==> src/rtl/mem_copy_engine.sv <==
// Single-command DMA for a 16-bit x 4K zero-delay-read RAM: block copy or constant fill.
// Optional MEM_COPY_CHECKSUM_EN adds a running sum of the words written by the current command.
module mem_copy_engine #(
    parameter int ADDR_W = 12,
    parameter int DATA_W = 16
) (
    input  logic              clk,
    input  logic              reset_n,
    input  logic              start,
    input  logic              mode,
    input  logic [ADDR_W-1:0] src_addr,
    input  logic [ADDR_W-1:0] dst_addr,
    input  logic [ADDR_W:0]   length,
    input  logic [DATA_W-1:0] fill_value,
    output logic              busy,
    output logic              done,
    output logic [ADDR_W-1:0] address,
    output logic              read,
    output logic              write,
    output logic [DATA_W-1:0] writedata,
    input  logic [DATA_W-1:0] readdata
`ifdef MEM_COPY_CHECKSUM_EN
    ,
    output logic [DATA_W-1:0] checksum
`endif
);

    localparam logic [1:0] S_IDLE = 2'd0;
    localparam logic [1:0] S_RD   = 2'd1;
    localparam logic [1:0] S_WR   = 2'd2;
    localparam logic [1:0] S_FIN  = 2'd3;

    logic [1:0]        r_state;
    logic [ADDR_W-1:0] r_src;
    logic [ADDR_W-1:0] r_dst;
    logic [ADDR_W:0]   r_cnt;
    logic              r_mode;
    logic [DATA_W-1:0] r_fill;
    logic [DATA_W-1:0] r_data;
    logic [DATA_W-1:0] w_wdata;
`ifdef MEM_COPY_CHECKSUM_EN
    logic [DATA_W-1:0] r_sum;
`endif

    assign w_wdata = r_mode ? r_fill : r_data;

    always_ff @(posedge clk) begin
        if (!reset_n) begin
            r_state <= S_IDLE;
            r_src   <= '0;
            r_dst   <= '0;
            r_cnt   <= '0;
            r_mode  <= 1'b0;
            r_fill  <= '0;
            r_data  <= '0;
`ifdef MEM_COPY_CHECKSUM_EN
            r_sum   <= '0;
`endif
        end else begin
            case (r_state)
                S_IDLE: begin
                    if (start) begin
                        r_src  <= src_addr;
                        r_dst  <= dst_addr;
                        r_cnt  <= length;
                        r_mode <= mode;
                        r_fill <= fill_value;
`ifdef MEM_COPY_CHECKSUM_EN
                        r_sum  <= '0;
`endif
                        if (length == '0)
                            r_state <= S_FIN;
                        else if (mode)
                            r_state <= S_WR;
                        else
                            r_state <= S_RD;
                    end
                end
                S_RD: begin
                    r_data  <= readdata;
                    r_src   <= r_src + ADDR_W'(1);
                    r_state <= S_WR;
                end
                S_WR: begin
                    r_dst <= r_dst + ADDR_W'(1);
                    r_cnt <= r_cnt - (ADDR_W + 1)'(1);
`ifdef MEM_COPY_CHECKSUM_EN
                    r_sum <= r_sum + w_wdata;
`endif
                    // r_cnt still holds the pre-decrement value here
                    if (r_cnt == (ADDR_W + 1)'(1))
                        r_state <= S_FIN;
                    else if (r_mode)
                        r_state <= S_WR;
                    else
                        r_state <= S_RD;
                end
                default: r_state <= S_IDLE;
            endcase
        end
    end

    // Bus signals decode straight from state so reset idles the bus in the same edge
    always_comb begin
        busy      = 1'b0;
        done      = 1'b0;
        read      = 1'b0;
        write     = 1'b0;
        address   = '0;
        writedata = '0;
        case (r_state)
            S_RD: begin
                busy    = 1'b1;
                read    = 1'b1;
                address = r_src;
            end
            S_WR: begin
                busy      = 1'b1;
                write     = 1'b1;
                address   = r_dst;
                writedata = w_wdata;
            end
            S_FIN:   done = 1'b1;
            default: ;
        endcase
    end

`ifdef MEM_COPY_CHECKSUM_EN
    assign checksum = r_sum;
`endif

endmodule

==> config.mk <==
export PLATFORM = asap7
export DESIGN_NAME = mem_copy_engine
export DESIGN_NICKNAME = d
export VERILOG_FILES = /design/src/rtl/mem_copy_engine.sv
export SDC_FILE = /design/constraint.sdc
export NUM_CORES = 1
export LEC_CHECK = 0
export ABC_AREA = 1
export BUFFER_PORTS_ARGS = -buffer_cell BUFx2_ASAP7_75t_R
export CAP_MARGIN = 25
export CORE_ASPECT_RATIO = 0.5
export CORE_UTILIZATION = 45
export CORNER = BC
export DETAILED_ROUTE_END_ITERATION = 10
export PLACE_DENSITY_LB_ADDON = 0.08
export SLEW_MARGIN = 20
export SYNTH_ARGS = -nofsm -noshare
export SYNTH_HDL_FRONTEND = slang
export SYNTH_SLANG_ARGS = --single-unit
==> constraint.sdc <==
# times in ps, capacitances in fF
create_clock -name clk -period 217 [get_ports clk]
set_input_delay 21.7 -clock clk [delete_from_list [all_inputs] [get_ports clk]]
set_output_delay 21.7 -clock clk [all_outputs]
set_load 2 [all_outputs]
==> results of run 1 <==
==> cells in the mapped netlist, types with 2 or more instances <==
cell	number
AND2x2	10
AND3x1	13
AO21x1	61
AO22x1	6
AOI211x1	2
AOI21x1	58
AOI221x1	2
AOI22x1	7
BUFx12f	3
BUFx2	22
BUFx3	6
BUFx4f	2
BUFx6f	3
DFFHQNx1	72
INVx1	49
INVx2	2
INVx4	2
NAND2x1	73
NAND2x2	2
NAND3x1	6
NOR2x1	62
NOR2x2	2
NOR3x1	3
OA211x2	35
OA21x2	18
OAI21x1	24
OR2x2	4
OR3x1	2
XOR2x2	2
==> flip-flops by register name (all words and copies together) (netlist names) <==
register / flops
r_src: 12
r_state: 2
r_mode: 1
r_fill: 16
r_dst: 12
r_data: 16
r_cnt: 13
==> where the power goes <==
part / total (W) / internal (W) / leakage (nW) / switching (W)
Combinational: 0.000626 / 0.000287 / 38.5 / 0.000338
Sequential: 0.000658 / 0.000594 / 11.7 / 0.0000637
Clock: 0.000419 / 0.000211 / 1.72 / 0.000208
==> critical path, cell delays in order (launching register included) <==
cell and delay, ps:
DFFHQNx2 46, BUFx3 19, INVx4 11, NOR2x2 12, BUFx6f 18, AO22x1 21
BUFx2 15
==> cell usage in the layout (no fill, tap or decap), drive strengths merged, types with 3 or more instances in the layout <==
cell type,instances
BUF,215
AOI22,7
OAI21,24
AND3,14
OR2,4
AOI21,58
NAND3,6
DFFHQN,72
NOR3,3
AND2,10
AO22,6
INV,58
OA211,35
NOR2,64
AO21,61
OA21,18
NAND2,75
==> what timing repair did <==
item                                    CTS  global route
setup buffers                             7            13
gates resized for setup                   7            36
endpoints found under the hold margin    51             1
endpoints found under the setup margin   31            29
cloned                                    0             1
pin swaps                                 2             1
hold buffers                             56             1
==> cell type report <==
| class | count | area [um2] | share of cell area |
|---|---|---|---|
| Sequential cell | 72 | 21.01 | 0.2471 |
| Clock buffer | 12 | 1.662 | 0.01955 |
| Timing Repair Buffer | 203 | 16.62 | 0.1955 |
| Tap cell | 62 | 1.808 | 0.02126 |
| Clock inverter | 4 | 0.3937 | 0.004630 |
| Multi-Input combinational cell | 396 | 40.98 | 0.4820 |
| Inverter | 54 | 2.552 | 0.03001 |
==> logic make-up (layout without fill, tap and decap cells) <==
kind of cell	after synthesis	after routing	share of synthesized area
buf+inv	90	273	0.08999
xor+xnor	2	2	0.004736
compound gates	214	214	0.3475
flops	72	72	0.3100
simple gates	180	180	0.2478
==> per-stage QoR <==
step | power [W] | hold WS, ps | TNS [ps] | utilization
2_1_floorplan | 0.001150 | 24.56 | 0 | -
3_3_place_gp | 0.001238 | 38.98 | 0 | 0.5249
3_5_place_dp | 0.001240 | 39.22 | 0 | 0.5249
4_1_cts | 0.001680 | 0.06107 | 0 | 0.5722
5_1_grt | 0.001755 | 0.3756 | -99.17 | 0.5879
6_report | 0.001702 | 1.628 | 0 | 0.5879
==> worst paths after layout <==
| check | to | slack [ps] |
|---|---|---|
| max | address[6] | 1 |
| min | r_dst[6] | 2 |
| max reg2reg | r_fill[1] | 10 |
| min reg2reg | r_cnt[11] | 46 |
==> per-layer routing <==
layer	vias to the layer above	track usage	routed length [um]
M7	-	0	0
M3	277	0.1751	698
M4	64	0.02840	147
M6	0	0	0
M1	2241	-	-
M5	0	0.02247	51
M2	2902	0.2328	684
==> results_dict.tcl, run 1 <==
set metrics [dict create \
    post-place-ws_ps 16.77 \
    rsz0062_at_grt "true" \
    fmax_mhz 4631 \
    status "finished, final reports clean" \
    worst_pin_slew_ps 93.21 \
    syn2layout_area_growth_pct 25.55 \
    worst-endpoint-required_ps 195 \
    fin_crit_ps 216.0 \
    drt-total-wl_mm 1.581 \
    r2r_start "r_state[1]" \
    clockBufferDepth 2 \
    h-tree-depth 3 \
    endpoint_kind "output pin" \
    drt_iter0_markers 66 \
    antenna_left 0 \
    synth_top_flop_cell "DFFHQNx1" \
    cts_tree "built" \
    firstDrtPassIters 4 \
    core_um2 144.6 \
    start_util 0.4682 \
    ir_worst_vdd_mv 5.108 \
    dpl_cell_area_um2 75.92 \
    grt_overflow 0 \
    diodes 0 \
    finClkSkew_ps 2.923 \
    rows 31 \
    die_h_um 10.68 \
    nets 809 \
    hold_path_depth 4 \
    fillers 854 \
    setup_viol 0 \
    worstSetupStartpointType "flip-flop" \
    clk_latency_ps 47 \
    cts_buffers 9 \
    design_area_um2 85.03 \
    syn_avg_cell_area_um2 0.1214 \
    finalWeightedCongestion 0.5742 \
    timing.hold.worst.class "in2reg" \
    grt_pass1_vias 5190 \
    fin_ws_ps 1.044 \
    crit_path_start "r_state[0]" \
    hpwl_mm 1.145 \
    ys_async_sr_fraction 0 \
    synth.cell_area_um2 67.72 \
    syn_inst 558 \
    yosysTopAreaCell "DFFHQNx1" \
    synth_seq_area_share 0.3100 \
    fin_crit_sh 0.9952 \
    ios 105 \
    maxSlewHeadroom 0.7087 \
    worstPathArrival_ps 194 \
    synth_cell_types 34 \
    ctsRootBufferMaster "BUFx4" \
    placed_cells 710 \
    finalHoldViolCount 0 \
    routed_via_density 6.829 \
    syn-num-nets 631 \
    port_buffers 104 \
    cts_num_sinks 72 \
    drive_above_1_share 0.4116 \
    vias 5484 \
    grt_util_all_layers 0.09421 \
    path_max_fanout 12 \
    die_w_um 19.35 \
    grt_max_degree 45 \
    synthTopCellsByArea "DFFHQNx1, AOI21x1, NAND2x1, NOR2x1, AO21x1" \
    grt_pass1_wl_mm 2.478 \
    remaining_drc_errors 0 \
    synth_top_area_share 0.3100 \
    clk_transition_reported_paths_ps 19 \
    die_area_um2 206.6 \
    instances_no_fill 803 \
    maxCapViolations 0 \
    ff2ff_path_depth 7 \
    routedWlPerCell_um 1.969 \
    p_leak_nw 51.91 \
    pwr_density_cell_nw_per_um2 20020 \
    ys_seq_elements 72 \
    hp-start "dst_addr[6]" \
    critPathKind "reg2out" \
    yosysWarningCount 1 \
    maxSlewViolCount 0 \
]
Note: power is estimated with default switching activity, not from simulation.
==> run 2: changes to the inputs <==
- clock period: 217 -> 200 ps (I/O delays scaled with it)
==> run 2 against run 1 <==
  * The run now ends with negative setup slack unresolved
  * Clock skew fell by 0.22 ps
  * Setup slack got worse by 17 ps
  * Design area rose by 3.4%
  * Register-to-register slack barely moved
  * Routed wire length rose by 1.8%
  * Clock power rose by 8.4%
==> results_dict.tcl, run 2 (synthesis results as in run 1) <==
set metrics [dict create \
    fin_ws_ps -16.17 \
    maxSlewViolCount 0 \
    port_buffers 104 \
    path_max_fanout 9 \
    fin_crit_sh 1.081 \
    p_leak_nw 54.25 \
    grt_pass1_vias 5374 \
    cts_tree "built" \
    setup_viol 29 \
    crit_path_start "r_state[0]" \
    ctsRootBufferMaster "BUFx4" \
    maxCapViolations 0 \
    clockBufferDepth 2 \
    hp-start "length[2]" \
    whs_ps 1.237 \
    diodes 0 \
    drt-total-wl_mm 1.609 \
    hold_path_depth 4 \
    violations "negative setup slack" \
    grt_max_degree 45 \
    clk_latency_ps 47 \
    drive_above_1_share 0.4429 \
    register_area_um2 21.00 \
    syn2layout_area_growth_pct 29.86 \
    r2r_start "r_state[0]" \
    fmax_mhz 4626 \
    reg.largest.list "r_data: 16 flops, r_fill: 16 flops, r_cnt: 13 flops" \
    vias 5691 \
    grt_util_all_layers 0.09726 \
    finalHoldViolCount 0 \
    nets 838 \
    fin_crit_ps 216.2 \
    multi_input_area_um2 41.17 \
    drt_iter0_markers 140 \
    routedWlPerCell_um 1.934 \
    grt_pass1_wl_mm 2.564 \
    worstPathArrival_ps 196 \
    core_um2 144.6 \
    finalWeightedCongestion 0.5603 \
    endpoint_kind "output pin" \
    layout_common_cells "BUFx2, NAND2x1, DFFHQNx1" \
    ir_worst_vdd_mv 5.171 \
    rsz0062_at_grt "true" \
    hpwl_mm 1.138 \
    antenna_left 0 \
    die_area_um2 206.6 \
    status "finished with violations" \
    worst_pin_slew_ps 92.81 \
    maxSlewHeadroom 0.7100 \
    worst-endpoint-required_ps 180 \
    finClkSkew_ps 2.707 \
    grt_overflow 0 \
    cts_buffers 9 \
    layout_commonest_cell "BUFx2" \
    fillers 807 \
    h-tree-depth 3 \
    start_util 0.4682 \
    rows 31 \
    die_h_um 10.68 \
    ios 105 \
    firstDrtPassIters 4 \
    routed_via_density 6.840 \
    critPathKind "reg2out" \
    pwr_density_cell_nw_per_um2 21300 \
    postLayoutCoreUtil 0.6081 \
    worstSetupStartpointType "flip-flop" \
    clk_transition_reported_paths_ps 19 \
    die_w_um 19.35 \
    cts_num_sinks 72 \
    ff2ff_path_depth 7 \
    timing.hold.worst.class "in2reg" \
    remaining_drc_errors 0 \
]
[run 2: cell types whose count changed in the layout (fill, tap and decap cells not counted), moves of 2 or more]
cell and change:
INVx2 +3, BUFx3 +20, AO22x1 -5, AO22x2 +5, BUFx6f +2, BUFx2 +7
[run 2: critical path, stage by stage, from the launching register on]
cell      delay (ps)
DFFHQNx1          50
BUFx6f            19
NAND2x2           12
BUFx6f            18
AO21x1            19
AOI21x1           10
BUFx3             16
[run 2: area by class of cell]
| cell class | count | share of cell area |
|---|---|---|
| multi-input cells | 396 | 0.4682 |
| flip-flops and latches | 72 | 0.2387 |
| repair buffers | 232 | 0.2180 |
| inverters | 54 | 0.02901 |
| well taps | 62 | 0.02056 |
| clock buffers | 12 | 0.01890 |
| clock inverters | 4 | 0.006631 |
[run 2: where the power goes]
group	total (W)	internal [W]	switching, W
clock network	0.000454	0.000228	0.000226
logic	0.000708	0.000331	0.000377
registers	0.000711	0.000644	0.0000670
[run 2: path summary, 6_finish.rpt]
kind                   end  slack [ps]
max          writedata[15]         -16
min               r_cnt[2]           1
max reg2reg     r_fill[13]           9
min reg2reg       r_src[6]          46
[run 2: repair_timing]
action                                  CTS  global route
pin swaps                                 6             0
setup buffers                            16             9
hold buffers                             62            13
gates cloned                              1             0
endpoints found under the setup margin   31            31
endpoints found under the hold margin    56            13
resized for setup                        48            14
[run 2: layer usage]
metal	GRT usage	wire (um)
M2	0.2431	706
M4	0.02936	152
M6	0	0
M3	0.1796	698
M7	0	0
M5	0.02185	52
[run 2: per-stage QoR]
stage / cell area [um2] / std cells / total power [W] / setup TNS (ps) / worst slack (ps)
after floorplan: 67.72 / 558 / 0.001248 / 0 / 24.99
after global placement: 76.41 / 715 / 0.001352 / 0 / 17.81
after detailed placement: 76.41 / 715 / 0.001353 / 0 / 16.09
after CTS: 85.72 / 810 / 0.001859 / -378.0 / -16.39
after global routing: 87.95 / 832 / 0.001930 / -524.7 / -22.17
final: 87.95 / 832 / 0.001874 / -361.1 / -16.17
==> run 3: changes to the inputs <==
--- a/config.mk
+++ b/config.mk
@@ -14,4 +14,5 @@
 export DETAILED_ROUTE_END_ITERATION = 10
 export PLACE_DENSITY_LB_ADDON = 0.08
+export SETUP_SLACK_MARGIN = 40.0
 export SLEW_MARGIN = 20
 export SYNTH_ARGS = -nofsm -noshare
==> constraint.sdc (replaced) <==
# times in ps, capacitances in fF
create_clock -name clk -period 200 [get_ports clk]
set_input_delay 40 -clock clk [delete_from_list [all_inputs] [get_ports clk]]
set_output_delay 40 -clock clk [all_outputs]
set_load 2 [all_outputs]
==> run 3 against run 2 <==
  * The run still ends with negative setup slack unresolved
  * Die area unchanged
  * Sequential power increased by 1%
  * Worst hold slack improved by 4.1 ps
  * Via count increased by 0.44%
  * Combinational power increased by 20%
  * Global-route usage increased by 0.32 points
  * Critical path depth increased by 1
  * First-iteration DRC count decreased by 14%
  * Setup slack got worse by 13 ps
==> results_dict.tcl, run 3 (synthesis results as in run 1) <==
set metrics [dict create \
    die_h_um 10.68 \
    h-tree-depth 3 \
    clk_latency_ps 48 \
    nets 815 \
    port_buffers 104 \
    worstSetupStartpointType "flip-flop" \
    dr_wl_m3_um 754 \
    fin_crit_ps 229.4 \
    maxSlewViolCount 0 \
    clk_transition_reported_paths_ps 20 \
    switchingPower_w 0.0007199 \
    grt_busiest_layer "M2" \
    ff2ff_path_depth 11 \
    drt_iter0_markers 121 \
    routedWlPerCell_um 2.106 \
    p_leak_nw 61.23 \
    setup_viol 50 \
    drive_above_1_share 0.4659 \
    hold_buffers 0 \
    finClkSkew_ps 3.243 \
    critPathBufInv 5 \
    ir_worst_vdd_mv 5.667 \
    clockBufferDepth 2 \
    rsz0062_at_grt "true" \
    grt_pass1_wl_mm 2.604 \
    pwr_density_cell_nw_per_um2 21710 \
    die_area_um2 206.6 \
    fin_crit_sh 1.147 \
    die_w_um 19.35 \
    layout_common_cells "BUFx3, BUFx2, DFFHQNx1" \
    slowest_stage "DFFHQNx1" \
    firstDrtPassIters 2 \
    global_route.usage.m3 0.1920 \
    cts_buffers 9 \
    start_util 0.4682 \
    antenna_left 0 \
    status "finished with violations" \
    drt-total-wl_mm 1.704 \
    endpoint_kind "output pin" \
    cts_tree "built" \
    fillers 799 \
    maxSlewHeadroom 0.8147 \
    path_max_fanout 7 \
    routed_via_density 7.066 \
    core_um2 144.6 \
    vias 5716 \
    m2_usage 0.2418 \
    hp-start "src_addr[9]" \
    r2r_end "r_cnt[5]" \
    p_comb_frac 0.428 \
    worstPathArrival_ps 189 \
    grt_max_degree 33 \
    ctsRootBufferMaster "BUFx4" \
    wl_m2_um 719 \
    timing.hold.worst.class "in2reg" \
    worst-endpoint-required_ps 160 \
    fin_ws_ps -29.35 \
    grt_overflow 0 \
    p_clk_frac 0.211 \
    max_stage_delay_ps 43 \
    reg.largest.list "r_data: 16 flops, r_fill: 16 flops, r_cnt: 13 flops" \
    remaining_drc_errors 0 \
    ios 105 \
    syn2layout_area_growth_pct 35.31 \
    hpwl_mm 1.124 \
    fmax_mhz 4360 \
    path_cells "BUFx3 > BUFx6f > INVx4 > NOR2x2 > BUFx6f > AO22x2 > BUFx3" \
    r2r_setup_slack_ps -9 \
    critPathKind "reg2out" \
    p_int_w 0.001270 \
    setup_tns_ps -875.8 \
    min_to "r_src[9]" \
    finalHoldViolCount 0 \
    swShare 0.3618 \
    seqPwrFrac 0.361 \
    diodes 0 \
    hold_path_depth 3 \
    maxCapViolations 0 \
    r2r_start "r_state[0]" \
    finalWeightedCongestion 0.5504 \
    route.m4.wl_um 178 \
    cts_num_sinks 72 \
    worst_pin_slew_ps 59.30 \
    grt_util_all_layers 0.1005 \
    grt_pass1_vias 5333 \
    violations "negative setup slack" \
    crit_family "buffers and inverters" \
    rows 31 \
    grt_use_m4 0.03262 \
    layout_commonest_cell "BUFx3" \
    postLayoutCoreUtil 0.6336 \
]
run 3: cell types whose count changed in the layout (fill, tap and decap cells not counted), sizes merged:
cell  change
BUF      -30
INV       +7
run 3: worst min-delay path, stage by stage:
cell,delay [ps]
BUFx2,11
AOI22x1,8
AOI21x1,6
run 3: how the worst max path moves through the flow:
stage	cells after the start	slack, ps	end	from
2_1_floorplan	6	19	address[10]	r_state[1]
3_3_place_gp	6	12	r_cnt[2]	r_state[1]
3_5_place_dp	6	11	writedata[15]	r_state[0]
4_1_cts	7	-29	address[2]	r_state[0]
5_1_grt	7	-36	address[1]	r_state[0]
6_report	7	-29	address[1]	r_state[0]
run 3: per-stage QoR:
stage	hold WS [ps]	power [W]	setup WS, ps	cells	area, um2
floorplan	42.86	0.001272	19.26	558	68.95
detailed placement	45.07	0.001361	11.36	712	76.85
finish	5.369	0.001990	-29.35	809	91.64
global route	2.960	0.002048	-35.63	809	91.64
global placement	44.96	0.001361	12.25	712	76.85
CTS	3.495	0.001925	-28.74	785	87.73
run 3: timing repair:
item,in CTS,in global routing
setup buffers,49,18
pin swaps,35,35
cloned,8,6
endpoints found under the setup margin,91,101
gates resized for setup,105,43
run 3: final cells by class:
type | instances | area (um2) | share of cell area
Clock inverter | 5 | 0.6415 | 0.007001
Timing Repair inverter | 6 | 0.6998 | 0.007637
Tap cell | 62 | 1.808 | 0.01973
Multi-Input combinational cell | 396 | 42.73 | 0.4663
Inverter | 54 | 2.726 | 0.02975
Sequential cell | 72 | 21.02 | 0.2294
Timing Repair Buffer | 203 | 20.57 | 0.2245
Clock buffer | 11 | 1.429 | 0.01559
run 3: routing by layer:
layer | share of wire | up-vias
M3 | 0.44 | 345
M1 | - | 2252
M6 | 0 | 0
M2 | 0.42 | 3054
M7 | 0 | -
M5 | 0.031 | 0
M4 | 0.10 | 65
run 3: power by group through the flow:
stage               clock network, W  logic (W)  registers, W
floorplan                          0   0.000547      0.000725
detailed placement                 0   0.000629      0.000733
global route                0.000441   0.000885      0.000722
global placement                   0   0.000627      0.000733
finish                      0.000420   0.000851      0.000718
CTS                         0.000425   0.000785      0.000715
